$ cat config.mk
export PLATFORM = ihp-sg13g2
export DESIGN_NAME = udp_frame_tx
export DESIGN_NICKNAME = d
export VERILOG_FILES = /design/src/rtl/udp_frame_tx.sv
export SDC_FILE = /design/constraint.sdc
export NUM_CORES = 1
export LEC_CHECK = 0
export BUFFER_PORTS_ARGS = -buffer_cell sg13g2_buf_1
export CORE_ASPECT_RATIO = 0.5
export CORE_MARGIN = 22
export CORE_UTILIZATION = 41
export CTS_CLUSTER_DIAMETER = 30
export DETAILED_ROUTE_END_ITERATION = 10
export GPL_TIMING_DRIVEN = 0
export PLACE_DENSITY = 0.67
export SLEW_MARGIN = 40
export SYNTH_ARGS = -nofsm -noshare
export SYNTH_HDL_FRONTEND = slang
export SYNTH_SLANG_ARGS = --single-unit
$ cat constraint.sdc
create_clock -name clk -period 3.15 [get_ports clk]
set_clock_uncertainty 0.15 [all_clocks]
set_input_delay 0.945 -clock clk [delete_from_list [all_inputs] [get_ports clk]]
set_output_delay 0.945 -clock clk [all_outputs]
set_load 0.02 [all_outputs]
$ cat src/rtl/udp_frame_tx.sv
// ---------------------------------------------------------------------------
// udp_frame_tx
//
// Builds one Ethernet/IPv4/UDP frame per accepted request and streams it onto
// a GMII transmit interface: preamble, SFD, 42 header bytes, the UDP payload
// pulled from a byte stream, zero padding up to the 60-byte minimum body, the
// CRC-32 FCS, then an inter-frame gap.
//
// Ports
//   clk          GMII transmit clock, all logic on the rising edge
//   RSTn         asynchronous active-low reset
//   start        frame request, sampled only while idle
//   payload_len  UDP payload length in bytes, sampled with start
//   pay_data     payload byte
//   pay_valid    pay_data valid
//   pay_ready    payload byte is consumed at the end of this cycle
//   busy         high from the accepted start through the end of the gap
//   len_err      one-cycle pulse when a start is rejected for length
//   TX_EN        GMII transmit enable
//   TX_ER        GMII transmit error
//   MAC_Data     GMII transmit byte
//
// Timing: every output is a register. The FSM state names the byte being
// prepared, which appears on MAC_Data one cycle later, so the IDLE cycle that
// accepts start already prepares the first preamble byte. Likewise pay_ready
// is high exactly while the FSM is in PAYLOAD, and the byte consumed in that
// cycle is on MAC_Data in the next one.
// ---------------------------------------------------------------------------
module udp_frame_tx #(
    parameter logic [47:0] SRC_MAC     = 48'h00_12_34_56_78_90,
    parameter logic [47:0] DST_MAC     = 48'h08_1F_71_02_C7_77,
    parameter logic [31:0] SRC_IP      = 32'hC0A8_002C,
    parameter logic [31:0] DST_IP      = 32'hC0A8_0002,
    parameter logic [15:0] SRC_PORT    = 16'd5000,
    parameter logic [15:0] DST_PORT    = 16'd6000,
    parameter int unsigned MAX_PAYLOAD = 1472,
    parameter int unsigned IFG_CYCLES  = 12
) (
    input  logic        clk,
    input  logic        RSTn,
    input  logic        start,
    input  logic [10:0] payload_len,
    input  logic [7:0]  pay_data,
    input  logic        pay_valid,
    output logic        pay_ready,
    output logic        busy,
    output logic        len_err,
    output logic        TX_EN,
    output logic        TX_ER,
    output logic [7:0]  MAC_Data
);

    typedef enum logic [2:0] {
        StIdle,
        StPreamble,
        StSfd,
        StHeader,
        StPayload,
        StPad,
        StFcs,
        StIfg
    } state_e;

    // Reflected CRC-32 (poly 0xEDB88320), one byte, LSB first.
    function automatic logic [31:0] crc32_byte(input logic [31:0] crc, input logic [7:0] d);
        logic [31:0] c;
        c = crc ^ {24'h0, d};
        for (int i = 0; i < 8; i++) begin
            c = c[0] ? ((c >> 1) ^ 32'hEDB8_8320) : (c >> 1);
        end
        return c;
    endfunction

    // IPv4 header checksum; only total_len varies between frames.
    function automatic logic [15:0] ip_csum(input logic [10:0] len);
        logic [31:0] s;
        s = 32'h0000_4500 + 32'(16'd28 + 16'(len)) + 32'h0000_4011
          + 32'(SRC_IP[31:16]) + 32'(SRC_IP[15:0])
          + 32'(DST_IP[31:16]) + 32'(DST_IP[15:0]);
        // Two folds are enough for a sum of seven 16-bit words.
        s = {16'h0, s[15:0]} + {16'h0, s[31:16]};
        s = {16'h0, s[15:0]} + {16'h0, s[31:16]};
        return ~s[15:0];
    endfunction

    state_e       state_q, state_d;
    logic [15:0]  cnt_q, cnt_d;
    logic [10:0]  len_q, len_d;
    logic [15:0]  csum_q, csum_d;
    logic [31:0]  crc_q, crc_d;
    logic         err_q, err_d;

    logic         tx_en_q, tx_en_d;
    logic         tx_er_q, tx_er_d;
    logic [7:0]   data_q, data_d;
    logic         pay_ready_q, pay_ready_d;
    logic         busy_q, busy_d;
    logic         len_err_q, len_err_d;

    logic         start_idle;
    logic         len_ok;
    logic         accept;
    logic [15:0]  total_len;
    logic [15:0]  udp_len;
    logic [335:0] hdr_vec;
    logic [5:0]   hdr_idx;
    logic [7:0]   hdr_byte;
    logic [7:0]   fcs_byte;
    logic [15:0]  pay_last;
    logic [15:0]  pad_last;

    assign start_idle = (state_q == StIdle) && start;
    assign len_ok     = (32'(payload_len) <= MAX_PAYLOAD);
    assign accept     = start_idle && len_ok;

    assign total_len = 16'd28 + 16'(len_q);
    assign udp_len   = 16'd8 + 16'(len_q);

    // Header byte 0 sits in the most significant byte.
    assign hdr_vec = {DST_MAC, SRC_MAC, 16'h0800,
                      8'h45, 8'h00, total_len, 16'h0000, 16'h0000,
                      8'h40, 8'h11, csum_q, SRC_IP, DST_IP,
                      SRC_PORT, DST_PORT, udp_len, 16'h0000};
    assign hdr_idx  = 6'd41 - cnt_q[5:0];
    assign hdr_byte = hdr_vec[{hdr_idx, 3'b000} +: 8];

    // FCS goes out as ~CRC, least significant byte first.
    assign fcs_byte = ~crc_q[{cnt_q[1:0], 3'b000} +: 8];

    // Only meaningful in PAYLOAD (len_q > 0) and PAD (len_q < 18).
    assign pay_last = 16'(len_q) - 16'd1;
    assign pad_last = 16'd17 - 16'(len_q);

    // -----------------------------------------------------------------------
    // State and output registers
    // -----------------------------------------------------------------------
    always_ff @(posedge clk or negedge RSTn) begin
        if (!RSTn) begin
            state_q     <= StIdle;
            cnt_q       <= 16'd0;
            len_q       <= 11'd0;
            csum_q      <= 16'd0;
            crc_q       <= 32'd0;
            err_q       <= 1'b0;
            tx_en_q     <= 1'b0;
            tx_er_q     <= 1'b0;
            data_q      <= 8'h00;
            pay_ready_q <= 1'b0;
            busy_q      <= 1'b0;
            len_err_q   <= 1'b0;
        end else begin
            state_q     <= state_d;
            cnt_q       <= cnt_d;
            len_q       <= len_d;
            csum_q      <= csum_d;
            crc_q       <= crc_d;
            err_q       <= err_d;
            tx_en_q     <= tx_en_d;
            tx_er_q     <= tx_er_d;
            data_q      <= data_d;
            pay_ready_q <= pay_ready_d;
            busy_q      <= busy_d;
            len_err_q   <= len_err_d;
        end
    end

    // -----------------------------------------------------------------------
    // Next-state logic
    // -----------------------------------------------------------------------
    always_comb begin
        state_d = state_q;
        cnt_d   = cnt_q;
        case (state_q)
            StIdle: begin
                if (accept) begin
                    // The accepting cycle prepares preamble byte 0 itself.
                    state_d = StPreamble;
                    cnt_d   = 16'd1;
                end
            end
            StPreamble: begin
                if (cnt_q == 16'd6) begin
                    state_d = StSfd;
                    cnt_d   = 16'd0;
                end else begin
                    cnt_d = cnt_q + 16'd1;
                end
            end
            StSfd: begin
                state_d = StHeader;
                cnt_d   = 16'd0;
            end
            StHeader: begin
                if (cnt_q == 16'd41) begin
                    state_d = (len_q == 11'd0) ? StPad : StPayload;
                    cnt_d   = 16'd0;
                end else begin
                    cnt_d = cnt_q + 16'd1;
                end
            end
            StPayload: begin
                if (cnt_q == pay_last) begin
                    state_d = (len_q < 11'd18) ? StPad : StFcs;
                    cnt_d   = 16'd0;
                end else begin
                    cnt_d = cnt_q + 16'd1;
                end
            end
            StPad: begin
                if (cnt_q == pad_last) begin
                    state_d = StFcs;
                    cnt_d   = 16'd0;
                end else begin
                    cnt_d = cnt_q + 16'd1;
                end
            end
            StFcs: begin
                if (cnt_q == 16'd3) begin
                    state_d = StIfg;
                    cnt_d   = 16'd0;
                end else begin
                    cnt_d = cnt_q + 16'd1;
                end
            end
            StIfg: begin
                // One extra cycle here: the last FCS byte is still on the bus
                // during the first IFG cycle.
                if (cnt_q == 16'(IFG_CYCLES)) begin
                    state_d = StIdle;
                    cnt_d   = 16'd0;
                end else begin
                    cnt_d = cnt_q + 16'd1;
                end
            end
            default: begin
                state_d = StIdle;
                cnt_d   = 16'd0;
            end
        endcase
    end

    // -----------------------------------------------------------------------
    // Output logic: next values of the output registers
    // -----------------------------------------------------------------------
    always_comb begin
        tx_en_d     = 1'b0;
        tx_er_d     = 1'b0;
        data_d      = 8'h00;
        err_d       = err_q;
        pay_ready_d = (state_d == StPayload);
        busy_d      = (state_d != StIdle);
        len_err_d   = start_idle && !len_ok;
        case (state_q)
            StIdle: begin
                if (accept) begin
                    tx_en_d = 1'b1;
                    data_d  = 8'h55;
                    err_d   = 1'b0;
                end
            end
            StPreamble: begin
                tx_en_d = 1'b1;
                data_d  = 8'h55;
            end
            StSfd: begin
                tx_en_d = 1'b1;
                data_d  = 8'hD5;
            end
            StHeader: begin
                tx_en_d = 1'b1;
                data_d  = hdr_byte;
            end
            StPayload: begin
                tx_en_d = 1'b1;
                data_d  = pay_data;
                // A missing byte poisons the rest of the frame.
                if (!pay_valid) begin
                    err_d = 1'b1;
                end
            end
            StPad: begin
                tx_en_d = 1'b1;
            end
            StFcs: begin
                tx_en_d = 1'b1;
                data_d  = fcs_byte;
            end
            default: ;
        endcase
        if (tx_en_d && err_d) begin
            tx_er_d = 1'b1;
            data_d  = 8'h00;
        end
    end

    // -----------------------------------------------------------------------
    // Per-frame datapath: latched length, IP checksum, running CRC
    // -----------------------------------------------------------------------
    always_comb begin
        len_d  = len_q;
        csum_d = csum_q;
        crc_d  = crc_q;
        if (accept) begin
            len_d  = payload_len;
            csum_d = ip_csum(payload_len);
            crc_d  = 32'hFFFF_FFFF;
        end else if (state_q inside {StHeader, StPayload, StPad}) begin
            crc_d = crc32_byte(crc_q, data_d);
        end
    end

    assign TX_EN     = tx_en_q;
    assign TX_ER     = tx_er_q;
    assign MAC_Data  = data_q;
    assign pay_ready = pay_ready_q;
    assign busy      = busy_q;
    assign len_err   = len_err_q;

endmodule

-- Word level (Yosys, flattened, before mapping)
Cells that the tools add are included.
- memories: 0
- output and inout port bits: 13
- memory bits (read-only): 0
- bits in latches: 0
- memory bits (writable): 0
- bits in registers: 92
- word-level logic and storage cells: 105
- order comparisons: 2
- shifts and indexed selects: 2
- bitwise gates (word level): 11
- reduce and logical (&&, ||, !) cells: 11
- add/subtract/negate cells: 15
- multipliers: 0
- eq/ne operators: 15
- multiplexer cells: 37
- divide/modulo/power cells: 0
- operators with widths (operator ; number):
    $shiftx A336 B10 Y8 ; 1
    $mux W32 ; 10
    $pmux W16 S8 ; 1
    $mux W16 ; 7
    $not A13 Y14 ; 8
    $pmux W8 S6 ; 1
    $eq A16 B16 Y1 ; 2
    $shiftx A32 B6 Y8 ; 1
    $xor A32 B8 Y32 ; 1
    $add A5 B11 Y12 const A ; 2
    $pmux W3 S8 ; 1
    $add A20 B2 Y21 const B ; 1
    $mux W3 ; 7
    $add A19 B16 Y20 const B ; 1
    $add A18 B6 Y19 const B ; 1
    $add A17 B16 Y18 const B ; 1
    $add A16 B15 Y17 const B ; 1
    $add A16 B5 Y17 ; 1
    $add A15 B12 Y16 const A ; 1
    $add A16 B1 Y16 ; 1
    $add A16 B1 Y16 const B ; 1
    $eq A16 B2 Y1 const B ; 1
    $eq A16 B3 Y1 const B ; 1
    $eq A16 B4 Y1 const B ; 1
    25 further kinds ; 39

-- Logic depth before layout (Yosys ltp)
Gate-level depths: netlist of run 1.
- depth in word-level cells: 26
- mapped depth: 15

-- Worst setup path after synthesis of run 1
Ideal clock, no wire load.
- path kind: in2reg
- start point: in payload_len[10]
- end point: reg crc_q[26]
- required time: 2.868 ns
- stages: 11
- setup slack: 0.233 ns
- library setup time: 0.132 ns
- data arrival time: 2.635 ns
- cell sequence: nand4_1 a21o_1 and2_1 buf_8 or4_1 a221oi_1 xnor2_1 xor2_1 xnor2_1 xnor2_1 a22oi_1
- longest elaborated chain between the ends: 21
- elaborated cells on any way between the ends: 28
- classes of those cells: order compare (1); mux (17); bitwise (7); reduce/logical (3)
- RTL lines (what ; line ; source):
    start: declaration ; 42 ; input logic [10:0] payload_len,
    $le A11 B11 Y1 * ; 113 ; assign len_ok = (32'(payload_len) <= MAX_PAYLOAD);
    $logic_and A1 B1 Y1 * ; 114 ; assign accept = start_idle && len_ok;
    $mux W1 ; 255 ; if (accept) begin
    $pmux W1 S2 ; 253 ; case (state_q)
    $logic_and A1 B1 Y1 ; 290 ; if (tx_en_d && err_d) begin
    $mux W8 ; 290 ;
    $xor A32 B8 Y32 ; 67 ; c = crc ^ {24'h0, d};
    $mux W32 (3 in a row) ; 69 ; c = c[0] ? ((c >> 1) ^ 32'hEDB8_8320) : (c >> 1);
    [2 not listed] ; n/a ;
    $not A13 Y14 (no line) ; n/a ;
    $mux W32 (2 in a row) ; 69 ;
    $not A13 Y14 (no line) ; n/a ;
    $mux W32 ; 69 ;
    $not A13 Y14 (no line) ; n/a ;
    $mux W32 ; 69 ;
    $mux W32 ; 307 ; end else if (state_q inside {StHeader, StPayload, StPad}) begin
    $mux W32 ; 303 ; if (accept) begin
    end signal: assignment ; 156 ; crc_q <= crc_d;
    end: declaration ; 90 ; logic [31:0] crc_q, crc_d;
Every way passes the cells marked *; elsewhere a longest branch is shown, timed or not. The select of a mux whose other input is x is not followed.
A chain may end at the register's enable or synchronous reset.

-- Final worst setup path of run 1
- start point: in payload_len[7]
- end point: reg crc_q[21]
- longest elaborated chain between the ends: 21
- elaborated cells on any way between the ends: 27
- classes of those cells: order compare (1); mux (17); bitwise (6); reduce/logical (3)
- RTL lines (what ; line):
    $le A11 B11 Y1 * ; 113
    $logic_and A1 B1 Y1 * ; 114
    $mux W1 ; 255
    $pmux W1 S2 ; 253
    $logic_and A1 B1 Y1 ; 290
    $mux W8 ; 290
    $xor A32 B8 Y32 ; 67
    $mux W32 (2 in a row) ; 69
    [3 not listed] ; n/a
    $not A13 Y14 (no line) ; n/a
    $mux W32 ; 69
    $not A13 Y14 (no line) ; n/a
    $mux W32 (2 in a row) ; 69
    $not A13 Y14 (no line) ; n/a
    $mux W32 ; 69
    $mux W32 ; 307
    $mux W32 ; 303
Marked as above.

==> impl_metrics.toml, run 1 <==
[timing]
whs_ns = 0.139
setup-violations-final = 0
setup_ws_ns = 0.148
drv_fanout = 1
clock.fmax_ghz = 0.333
slew_viol_final = 0
worstMarginPinSlew_ns = 0.422
rsz0062_at_grt = "no"
tns_ns = 0
finalHoldViolCount = 0
finalCriticalPeriod_ns = 3.00
post-route-period-util_pct = 95.3
relSlewSlack_pct = 83.2

[clock_tree]
cts_buffer_depth = 2
htreeDepth = 4
worstSkewPairLatency_ns = 0.30
cts_tree = "done"
hold_buffers = 0
cts_root_buf = "buf_8"
cts.sinks = 88
cts_made_buffers = 17
cts.clk_slew.worst_paths_ns = 0.03

[placed_design]
dp.cells = 1061
dp_hpwl_mm = 28.3
place_ws_ns = -0.667
routabilityCongestion = 0.600
place.port_buffers = 35

[power]
p_per_area_nw_per_um2 = 511
power_mw = 7.74
cellLeakagePower_nw = 1110
ir_worst_vdd_uv = 6100

[die]
nWellTaps = 0
dieArea_sq_um = 51200
initial_core_util_pct = 41.9
io_pins = 36
die_w_um = 299
die_h_um = 171
core_area_sq_um = 31700
rows = 33

[detailed_routing]
vias_per_cell = 7.02
wl_metal3_mm = 15.9
routed_wl_mm = 35.8
via_count = 7810
wl_metal2_mm = 16.1
ant_nets = 0
drt_pass1_iterations = 5
drt-initial-drc-count = 820
avgRoutedWirePerCell_um = 32.1
drcViolationCount = 0
wl_metal4_mm = 3.14

[global_route]
grt_pass1_vias = 7716
grt_pass1_wl_mm = 54.6
grt_start_max_net_pins = 17
grt-ovfl-total = 0
track_usage_pct = 9.23
antenna_found_initial = 0

[synth]
avgSynthCellArea_sq_um = 14.0
synth_fp_nets = 970
netlist_instances = 947
synth_top_cell_by_area = "dfrbpq_1"
synth_ff_type = "dfrbpq_1"
ys_seq_elements = 88
ys_seq_area_share_pct = 32.4
synth.distinct_cells = 33
ys_warn_count = 1
synth_area_sq_um = 13300
yosys-top-cells-area = "dfrbpq_1 32%, xnor2_1 8.3%, o21ai_1 5.9%"
synth_top_area_share_pct = 32.4

[critical_path]
cp.required_ns = 3.16
start_kind = "input pin"
arrival_ns = 3.01
cp_max_fo = 8
crit_path_end_kind = "flop"
worstSetupPathType = "in -> reg"

[outcome]
status = "finished, violations left"
violations = "fanout limit"

[finish]
areaGrowthSynthToFinish_pct = 13.9
drive_gt1_share_pct = 7.46
final_cells = 1113
final_cell_mix = "171 x buf_1, 88 x dfrbpq_1, 86 x o21ai_1"
final_common_cell = "buf_1"
fin_nets = 1130
diodes = 0

[flow_run]
maxCapViolations = 0

[worst_hold_path]
min_path_type = "reg -> reg"
==> routing by layer <==
metal	global-route usage, %	part of all wire [%]	vias to the layer above
Metal3	14.9	45	489
Metal5	0.314	1.7	-
Metal4	0.692	8.8	58
Metal2	22.0	45	3578
Metal1	-	-	3685
==> per-stage QoR <==
stage               instance area (sq um)  util (%)
finish                              15100      47.7
global route                        15100      47.7
CTS                                 15100      47.5
detailed placement                  14100      44.5
global placement                    13600      42.7
floorplan                           13300         -
==> report_power, final <==
part	switching, mW	internal (mW)
logic	2.48	1.93
clock network	0.386	0.768
registers	0.150	2.03
total	3.01	4.73
==> timing repair <==
| action | 4_1_cts | 5_1_grt |
|---|---|---|
| gates resized for setup | 0 | 7 |
| endpoints found under the setup margin | 20 | 29 |
| pin swaps | 8 | 2 |
| setup buffers | 18 | 9 |
==> cell type report <==
cell class | count | area [sq um]
multi-input cells | 725 | 7810
inverters | 45 | 247
repair buffers | 141 | 1050
flip-flops and latches | 88 | 4310
clock inverters | 8 | 43.5
plain buffers | 89 | 938
clock buffers | 17 | 749
fillers | 1943 | 16600
==> synth_stat cells, types with 26 or more instances <==
master / number
a22oi_1: 45
a21oi_1: 59
xor2_1: 28
mux2_1: 27
dfrbpq_1: 88
nor2_1: 82
inv_1: 45
buf_1: 43
xnor2_1: 76
nor3_1: 26
o21ai_1: 86
buf_2: 26
nand2_1: 74
==> critical path: stages <==
cell and delay [ns]:
buf_1 0.14, nand4_1 0.13, a21o_1 0.15, and2_1 0.09
buf_8 0.08, buf_2 0.14, or4_1 0.23, a221oi_1 0.14
buf_2 0.13, xnor2_1 0.10, buf_2 0.11, buf_2 0.10
xor2_1 0.12, xnor2_1 0.18, xnor2_1 0.13, a22oi_1 0.08
==> cells by family (layout without fill, tap and decap cells) <==
| group | Yosys count | count (layout) | share of synthesized area [%] |
|---|---|---|---|
| AND/OR/NAND/NOR | 365 | 365 | 24.6 |
| AO/OA/AOI/OAI | 221 | 221 | 16.8 |
| buffers and inverters | 134 | 300 | 8.89 |
| XOR/XNOR | 104 | 104 | 11.4 |
| flip-flops | 88 | 88 | 32.4 |
| multiplexers | 35 | 35 | 5.98 |
==> final timing paths <==
kind	from	to	slack (ns)	cells after the start
worst max-delay path	payload_len[7]	crc_q[21]	0.15	16
worst min-delay path	csum_q[9]	csum_q[9]	0.14	2
worst max register to register	cnt_q[1]	cnt_q[10]	0.15	15
worst min register to register	csum_q[9]	csum_q[9]	0.14	2
max in group asynchronous	RSTn	MAC_Data[2]	1.12	5
min in group asynchronous	RSTn	csum_q[4]	1.11	3
==> state kept, by name, indices dropped and copies added (netlist names), 3 cells and up <==
name / cells
state_q: 3
len_q: 11
cnt_q: 16
csum_q: 12
MAC_Data: 8
crc_q: 32
Note: power is estimated with default switching activity, not from simulation.
==> run 2: changes to the inputs <==
--- a/config.mk
+++ b/config.mk
@@ -7,7 +7,6 @@
 export LEC_CHECK = 0
 export BUFFER_PORTS_ARGS = -buffer_cell sg13g2_buf_1
 export CORE_ASPECT_RATIO = 0.5
-export CORE_MARGIN = 22
 export CORE_UTILIZATION = 41
 export CTS_CLUSTER_DIAMETER = 30
 export DETAILED_ROUTE_END_ITERATION = 10
==> run 2 against run 1 <==
Non-clock buffer count is 8 higher. Cell count increased by 0.72%. Sequential power about the same. Largest cell class unchanged. The run still ends with fanout limit unresolved.
==> impl_metrics.toml, run 2 (synthesis results as in run 1) <==
[outcome]
status = "finished, violations left"
violations = "fanout limit"

[die]
core_area_sq_um = 31700
initial_core_util_pct = 41.9
dieArea_sq_um = 47000
die_h_um = 162
rows = 33
nWellTaps = 0
die_w_um = 290
io_pins = 36

[detailed_routing]
wl_metal3_mm = 16.2
drcViolationCount = 0
routed_wl_mm = 36.2
wl_metal2_mm = 16.4
vias_per_cell = 7.02
via_count = 7873
wl_metal4_mm = 3.16
drt_pass1_iterations = 5
avgRoutedWirePerCell_um = 32.3
drt-initial-drc-count = 705
ant_nets = 0

[timing]
worstMarginPinSlew_ns = 0.440
clock.fmax_ghz = 0.322
whs_ns = 0.145
finalHoldViolCount = 0
setup-violations-final = 0
slew_viol_final = 0
tns_ns = 0
drv_fanout = 1
post-route-period-util_pct = 98.5
finalCriticalPeriod_ns = 3.10
relSlewSlack_pct = 82.4
setup_ws_ns = 0.0484

[finish]
final_cell_mix = "175 x buf_1, 88 x dfrbpq_1, 86 x o21ai_1"
areaGrowthSynthToFinish_pct = 14.4
drive_gt1_share_pct = 7.76
final_common_cell = "buf_1"
diodes = 0
final_cells = 1121
top_regs = "crc_q: 32 flops, cnt_q: 16 flops, csum_q: 12 flops"
largest_reg_flops = 32
regMostFlops = "crc_q"
fin_nets = 1138

[worst_hold_path]
min_path_type = "reg -> reg"

[clock_tree]
cts.clk_slew.worst_paths_ns = 0.03
worstSkewPairLatency_ns = 0.30
cts_buffer_depth = 2
cts.sinks = 88
htreeDepth = 4
cts_made_buffers = 17
cts_root_buf = "buf_8"
hold_buffers = 0
cts_tree = "done"

[critical_path]
start_kind = "input pin"
arrival_ns = 3.12
cp_top_family = "XOR/XNOR gates"
slowest_delay_ns = 0.23
crit_path_end_kind = "flop"
path_buf_inv = 5
cp_slowest_cell = "or4_1"
path_cells = "buf_1 > nand4_1 > a21o_1 > and2_1 > buf_8 > buf_2 > or4_1 > a221oi_1 > buf_2 > xnor2_1 > buf_2 > xor2_1 > xnor2_1 > xnor2_1 > a22oi_1"
cp.required_ns = 3.17
worstSetupPathType = "in -> reg"
cp_max_fo = 8

[global_route]
grt_pass1_wl_mm = 54.9
grt_pass1_vias = 7725
grt-ovfl-total = 0
grt_start_max_net_pins = 17
antenna_found_initial = 0
track_usage_pct = 10.1

[power]
cellLeakagePower_nw = 1120
p_per_area_nw_per_um2 = 520
ir_worst_vdd_uv = 6160

[placed_design]
dp_hpwl_mm = 28.2
routabilityCongestion = 0.590
dp.cells = 1062
place_ws_ns = -0.681
place.port_buffers = 35

[flow_run]
maxCapViolations = 0
## run 2: changes by cell type in the layout (fill, tap and decap cells not counted), sizes merged
cell / before / now
buf: 247 / 255
## run 2: worst paths after layout
check                                    start  slack [ns]  cells past startpoint   endpoint
worst max-delay path            payload_len[6]        0.05                     15  crc_q[26]
worst min-delay path                 csum_q[9]        0.15                      2  csum_q[9]
worst max register to register        cnt_q[4]        0.09                     16  crc_q[26]
worst min register to register       csum_q[9]        0.15                      2  csum_q[9]
max in group asynchronous                 RSTn        1.15                      5   crc_q[8]
min in group asynchronous                 RSTn        0.95                      2   cnt_q[8]
## run 2: worst min-delay path: cells and delay by family (launching register included)
family	cells	cell delay, ns
and+or+nand+nor	1	0.03
AOI/OAI and AO/OA	1	0.05
DFF	1	0.18
## run 2: through the flow
stage          power, mW  instance area, sq um  utilization (%)
4_1_cts             7.66                 15100             47.6
3_5_place_dp        6.32                 14100             44.5
3_3_place_gp        6.11                 13600             42.7
6_report            7.91                 15200             48.0
2_1_floorplan       5.23                 13300                -
5_1_grt             8.32                 15200             48.0
## run 2: power by group
group          switching [mW]  total (mW)  internal, mW
Clock                   0.393        1.16         0.768
Sequential              0.152        2.18          2.03
Combinational            2.56        4.57          2.00
## run 2: timing repair
item | 4_1_cts | 5_1_grt
endpoints found under the setup margin | 24 | 32
pin swaps | 8 | 6
gates resized for setup | 1 | 6
setup buffers | 21 | 13
## run 2: cell type report
| type | instances | area [sq um] |
|---|---|---|
| clock buffer | 17 | 749 |
| inverter | 45 | 247 |
| clock inverter | 8 | 43.5 |
| multi-input combinational | 725 | 7810 |
| fill | 1889 | 16500 |
| timing repair buffer | 149 | 1120 |
| buffer | 89 | 938 |
| sequential | 88 | 4310 |
## run 2: layer usage
metal	global-route usage (%)	up-vias	share of wire (%)
Metal2	23.8	3604	45
Metal3	16.4	522	45
Metal1	-	3697	-
Metal4	0.995	50	8.7
Metal5	0.174	-	1.2
==> run 3: changes to the inputs <==
==> constraint.sdc (replaced) <==
create_clock -name clk -period 2.89 [get_ports clk]
set_clock_uncertainty 0.15 [all_clocks]
set_input_delay 0.867 -clock clk [delete_from_list [all_inputs] [get_ports clk]]
set_output_delay 0.867 -clock clk [all_outputs]
set_load 0.02 [all_outputs]
==> run 3 against run 2 <==
The run still ends with fanout limit unresolved. Sequential power rose by 9.2%. First-iteration DRC count is 4.0% lower. Non-clock buffer count up 4. Flip-flop and latch count unchanged. Cell count is 0.36% higher. Core utilization rose by 0.39 points. Die area unchanged. Clock-buffer cell count stayed put. Sequential share of layout area decreased by 0.23 points. Combinational power rose by 9.0%. Register-to-register slack got worse by 0.03 ns. Highest routed layer unchanged.
==> impl_metrics.toml, run 3 (synthesis results as in run 1) <==
[critical_path]
start_kind = "flop"
r2r_slack_ns = 0.06
slowest_delay_ns = 0.21
reg2reg_to = "crc_q[27]"
cp_slowest_cell = "dfrbpq_1"
startpoint = "cnt_q[2]"
path_common_cell = "buf_2"
r2r-start = "cnt_q[2]"
cp_max_fo = 8
worstRegToRegCells = 18
cp.required_ns = 2.90
path_buf_inv = 9
arrival_ns = 2.85
crit_path_end_kind = "flop"
worstSetupPathType = "reg -> reg"
cp_top_family = "buffers and inverters"
path_cells = "buf_8 > buf_2 > buf_2 > buf_1 > buf_2 > buf_2 > a21oi_1 > o21ai_1 > o21ai_1 > a221oi_1 > buf_2 > xnor2_1 > buf_2 > xnor2_1 > buf_2 > xnor2_1 > xor2_1 > a22oi_1"

[outcome]
status = "finished, violations left"
violations = "fanout limit"

[detailed_routing]
routed_wl_mm = 36.3
drt-initial-drc-count = 677
avgRoutedWirePerCell_um = 32.3
drt_pass1_iterations = 5
dr.max_layer_used = "Metal5"
via_count = 7932
drcViolationCount = 0
wl_metal2_mm = 16.1
wl_metal4_mm = 3.48
vias_per_cell = 7.05
ant_nets = 0
wl_metal3_mm = 16.2

[finish]
drive_gt1_share_pct = 9.69
n_fill_cell = 1883
regMostFlops = "crc_q"
top_regs = "crc_q: 32 flops, cnt_q: 16 flops, csum_q: 12 flops"
fin_nets = 1142
final_common_cell = "buf_1"
multi_input_comb_area_sq_um = 7830
seqCellArea_sq_um = 4310
areaGrowthSynthToFinish_pct = 15.4
final_cell_mix = "161 x buf_1, 88 x dfrbpq_1, 86 x o21ai_1"
largest_reg_flops = 32
diodes = 0

[placed_design]
routabilityCongestion = 0.590
dp_hpwl_mm = 28.2
place.port_buffers = 35
place_ws_ns = -0.863

[global_route]
grt_start_max_net_pins = 17
grt_pass1_vias = 7742
track_usage_pct = 10.1
grt_pass1_wl_mm = 55.1
antenna_found_initial = 0
grt-ovfl-total = 0

[timing]
finalHoldViolCount = 0
relSlewSlack_pct = 82.5
clock.fmax_ghz = 0.353
setup-violations-final = 0
worstMarginPinSlew_ns = 0.439
slew_viol_final = 0
drv_fanout = 1
setup_ws_ns = 0.0555
post-route-period-util_pct = 98.1
finalCriticalPeriod_ns = 2.83
whs_ns = 0.146

[die]
io_pins = 36
die_w_um = 290
initial_core_util_pct = 41.9
dieArea_sq_um = 47000
rows = 33
die_h_um = 162
nWellTaps = 0
core_area_sq_um = 31700

[power]
p_per_area_nw_per_um2 = 562
ir_worst_vdd_uv = 6740
power_mw = 8.63
cellLeakagePower_nw = 1110

[clock_tree]
cts.sinks = 88
worstSkewPairLatency_ns = 0.30
cts_made_buffers = 17
cts.clk_slew.worst_paths_ns = 0.03
cts_tree = "done"
cts_root_buf = "buf_8"
cts_buffer_depth = 2
htreeDepth = 4

[worst_hold_path]
min_path_cells = 2
hold_start = "csum_q[9]"
min_to = "csum_q[9]"
min_path_type = "reg -> reg"

[flow_run]
maxCapViolations = 0
==> run 3: power breakdown <==
| group | total [mW] | switching (mW) | internal, mW |
|---|---|---|---|
| registers | 2.38 | 0.167 | 2.22 |
| clock network | 1.27 | 0.428 | 0.837 |
| logic | 4.98 | 2.78 | 2.20 |
| total | 8.63 | 3.38 | 5.25 |
==> run 3: cell type report <==
class,count,area share (%)
timing repair buffer,153,7.95
buffer,89,6.13
multi-input combinational,725,51.0
clock inverter,8,0.284
inverter,45,1.62
clock buffer,17,4.88
sequential,88,28.1
==> run 3: stage by stage <==
step                std cells  util (%)  TNS (ns)  instance area (sq um)
finish                   1125      48.4         0                  15300
global route             1125      48.4    -0.155                  15300
floorplan                 947         -         0                  13300
detailed placement       1062      44.5    -16.14                  14100
CTS                      1116      47.8         0                  15200
global placement          982      42.7    -52.27                  13600
==> run 3: worst reg2reg max path, delay by kind of cell (launching register included) <==
| family | cells | stage delay [ns] |
|---|---|---|
| flops | 1 | 0.21 |
| xor+xnor | 4 | 0.49 |
| compound gates | 5 | 0.59 |
| buf+inv | 9 | 1.22 |
==> run 3: routing by layer <==
layer,GRT usage (%),vias up
Metal3,16.4,552
Metal4,0.995,75
Metal5,0.174,-
Metal1,-,3702
Metal2,23.9,3603
==> run 3: worst max path at each step <==
stage               slack (ns)  depth (start not counted)   endpoint
global route             -0.04                         18  crc_q[27]
CTS                      0.004                         17  crc_q[29]
global placement         -0.58                         12   crc_q[4]
floorplan                 0.05                         11  crc_q[26]
finish                    0.06                         18  crc_q[27]
detailed placement       -0.86                         13  crc_q[26]
==> run 3: repair_timing <==
item	CTS	global route
setup buffers	29	9
endpoints found under the setup margin	38	39
hold buffers	0	0
pin swaps	12	10
resized for setup	8	26
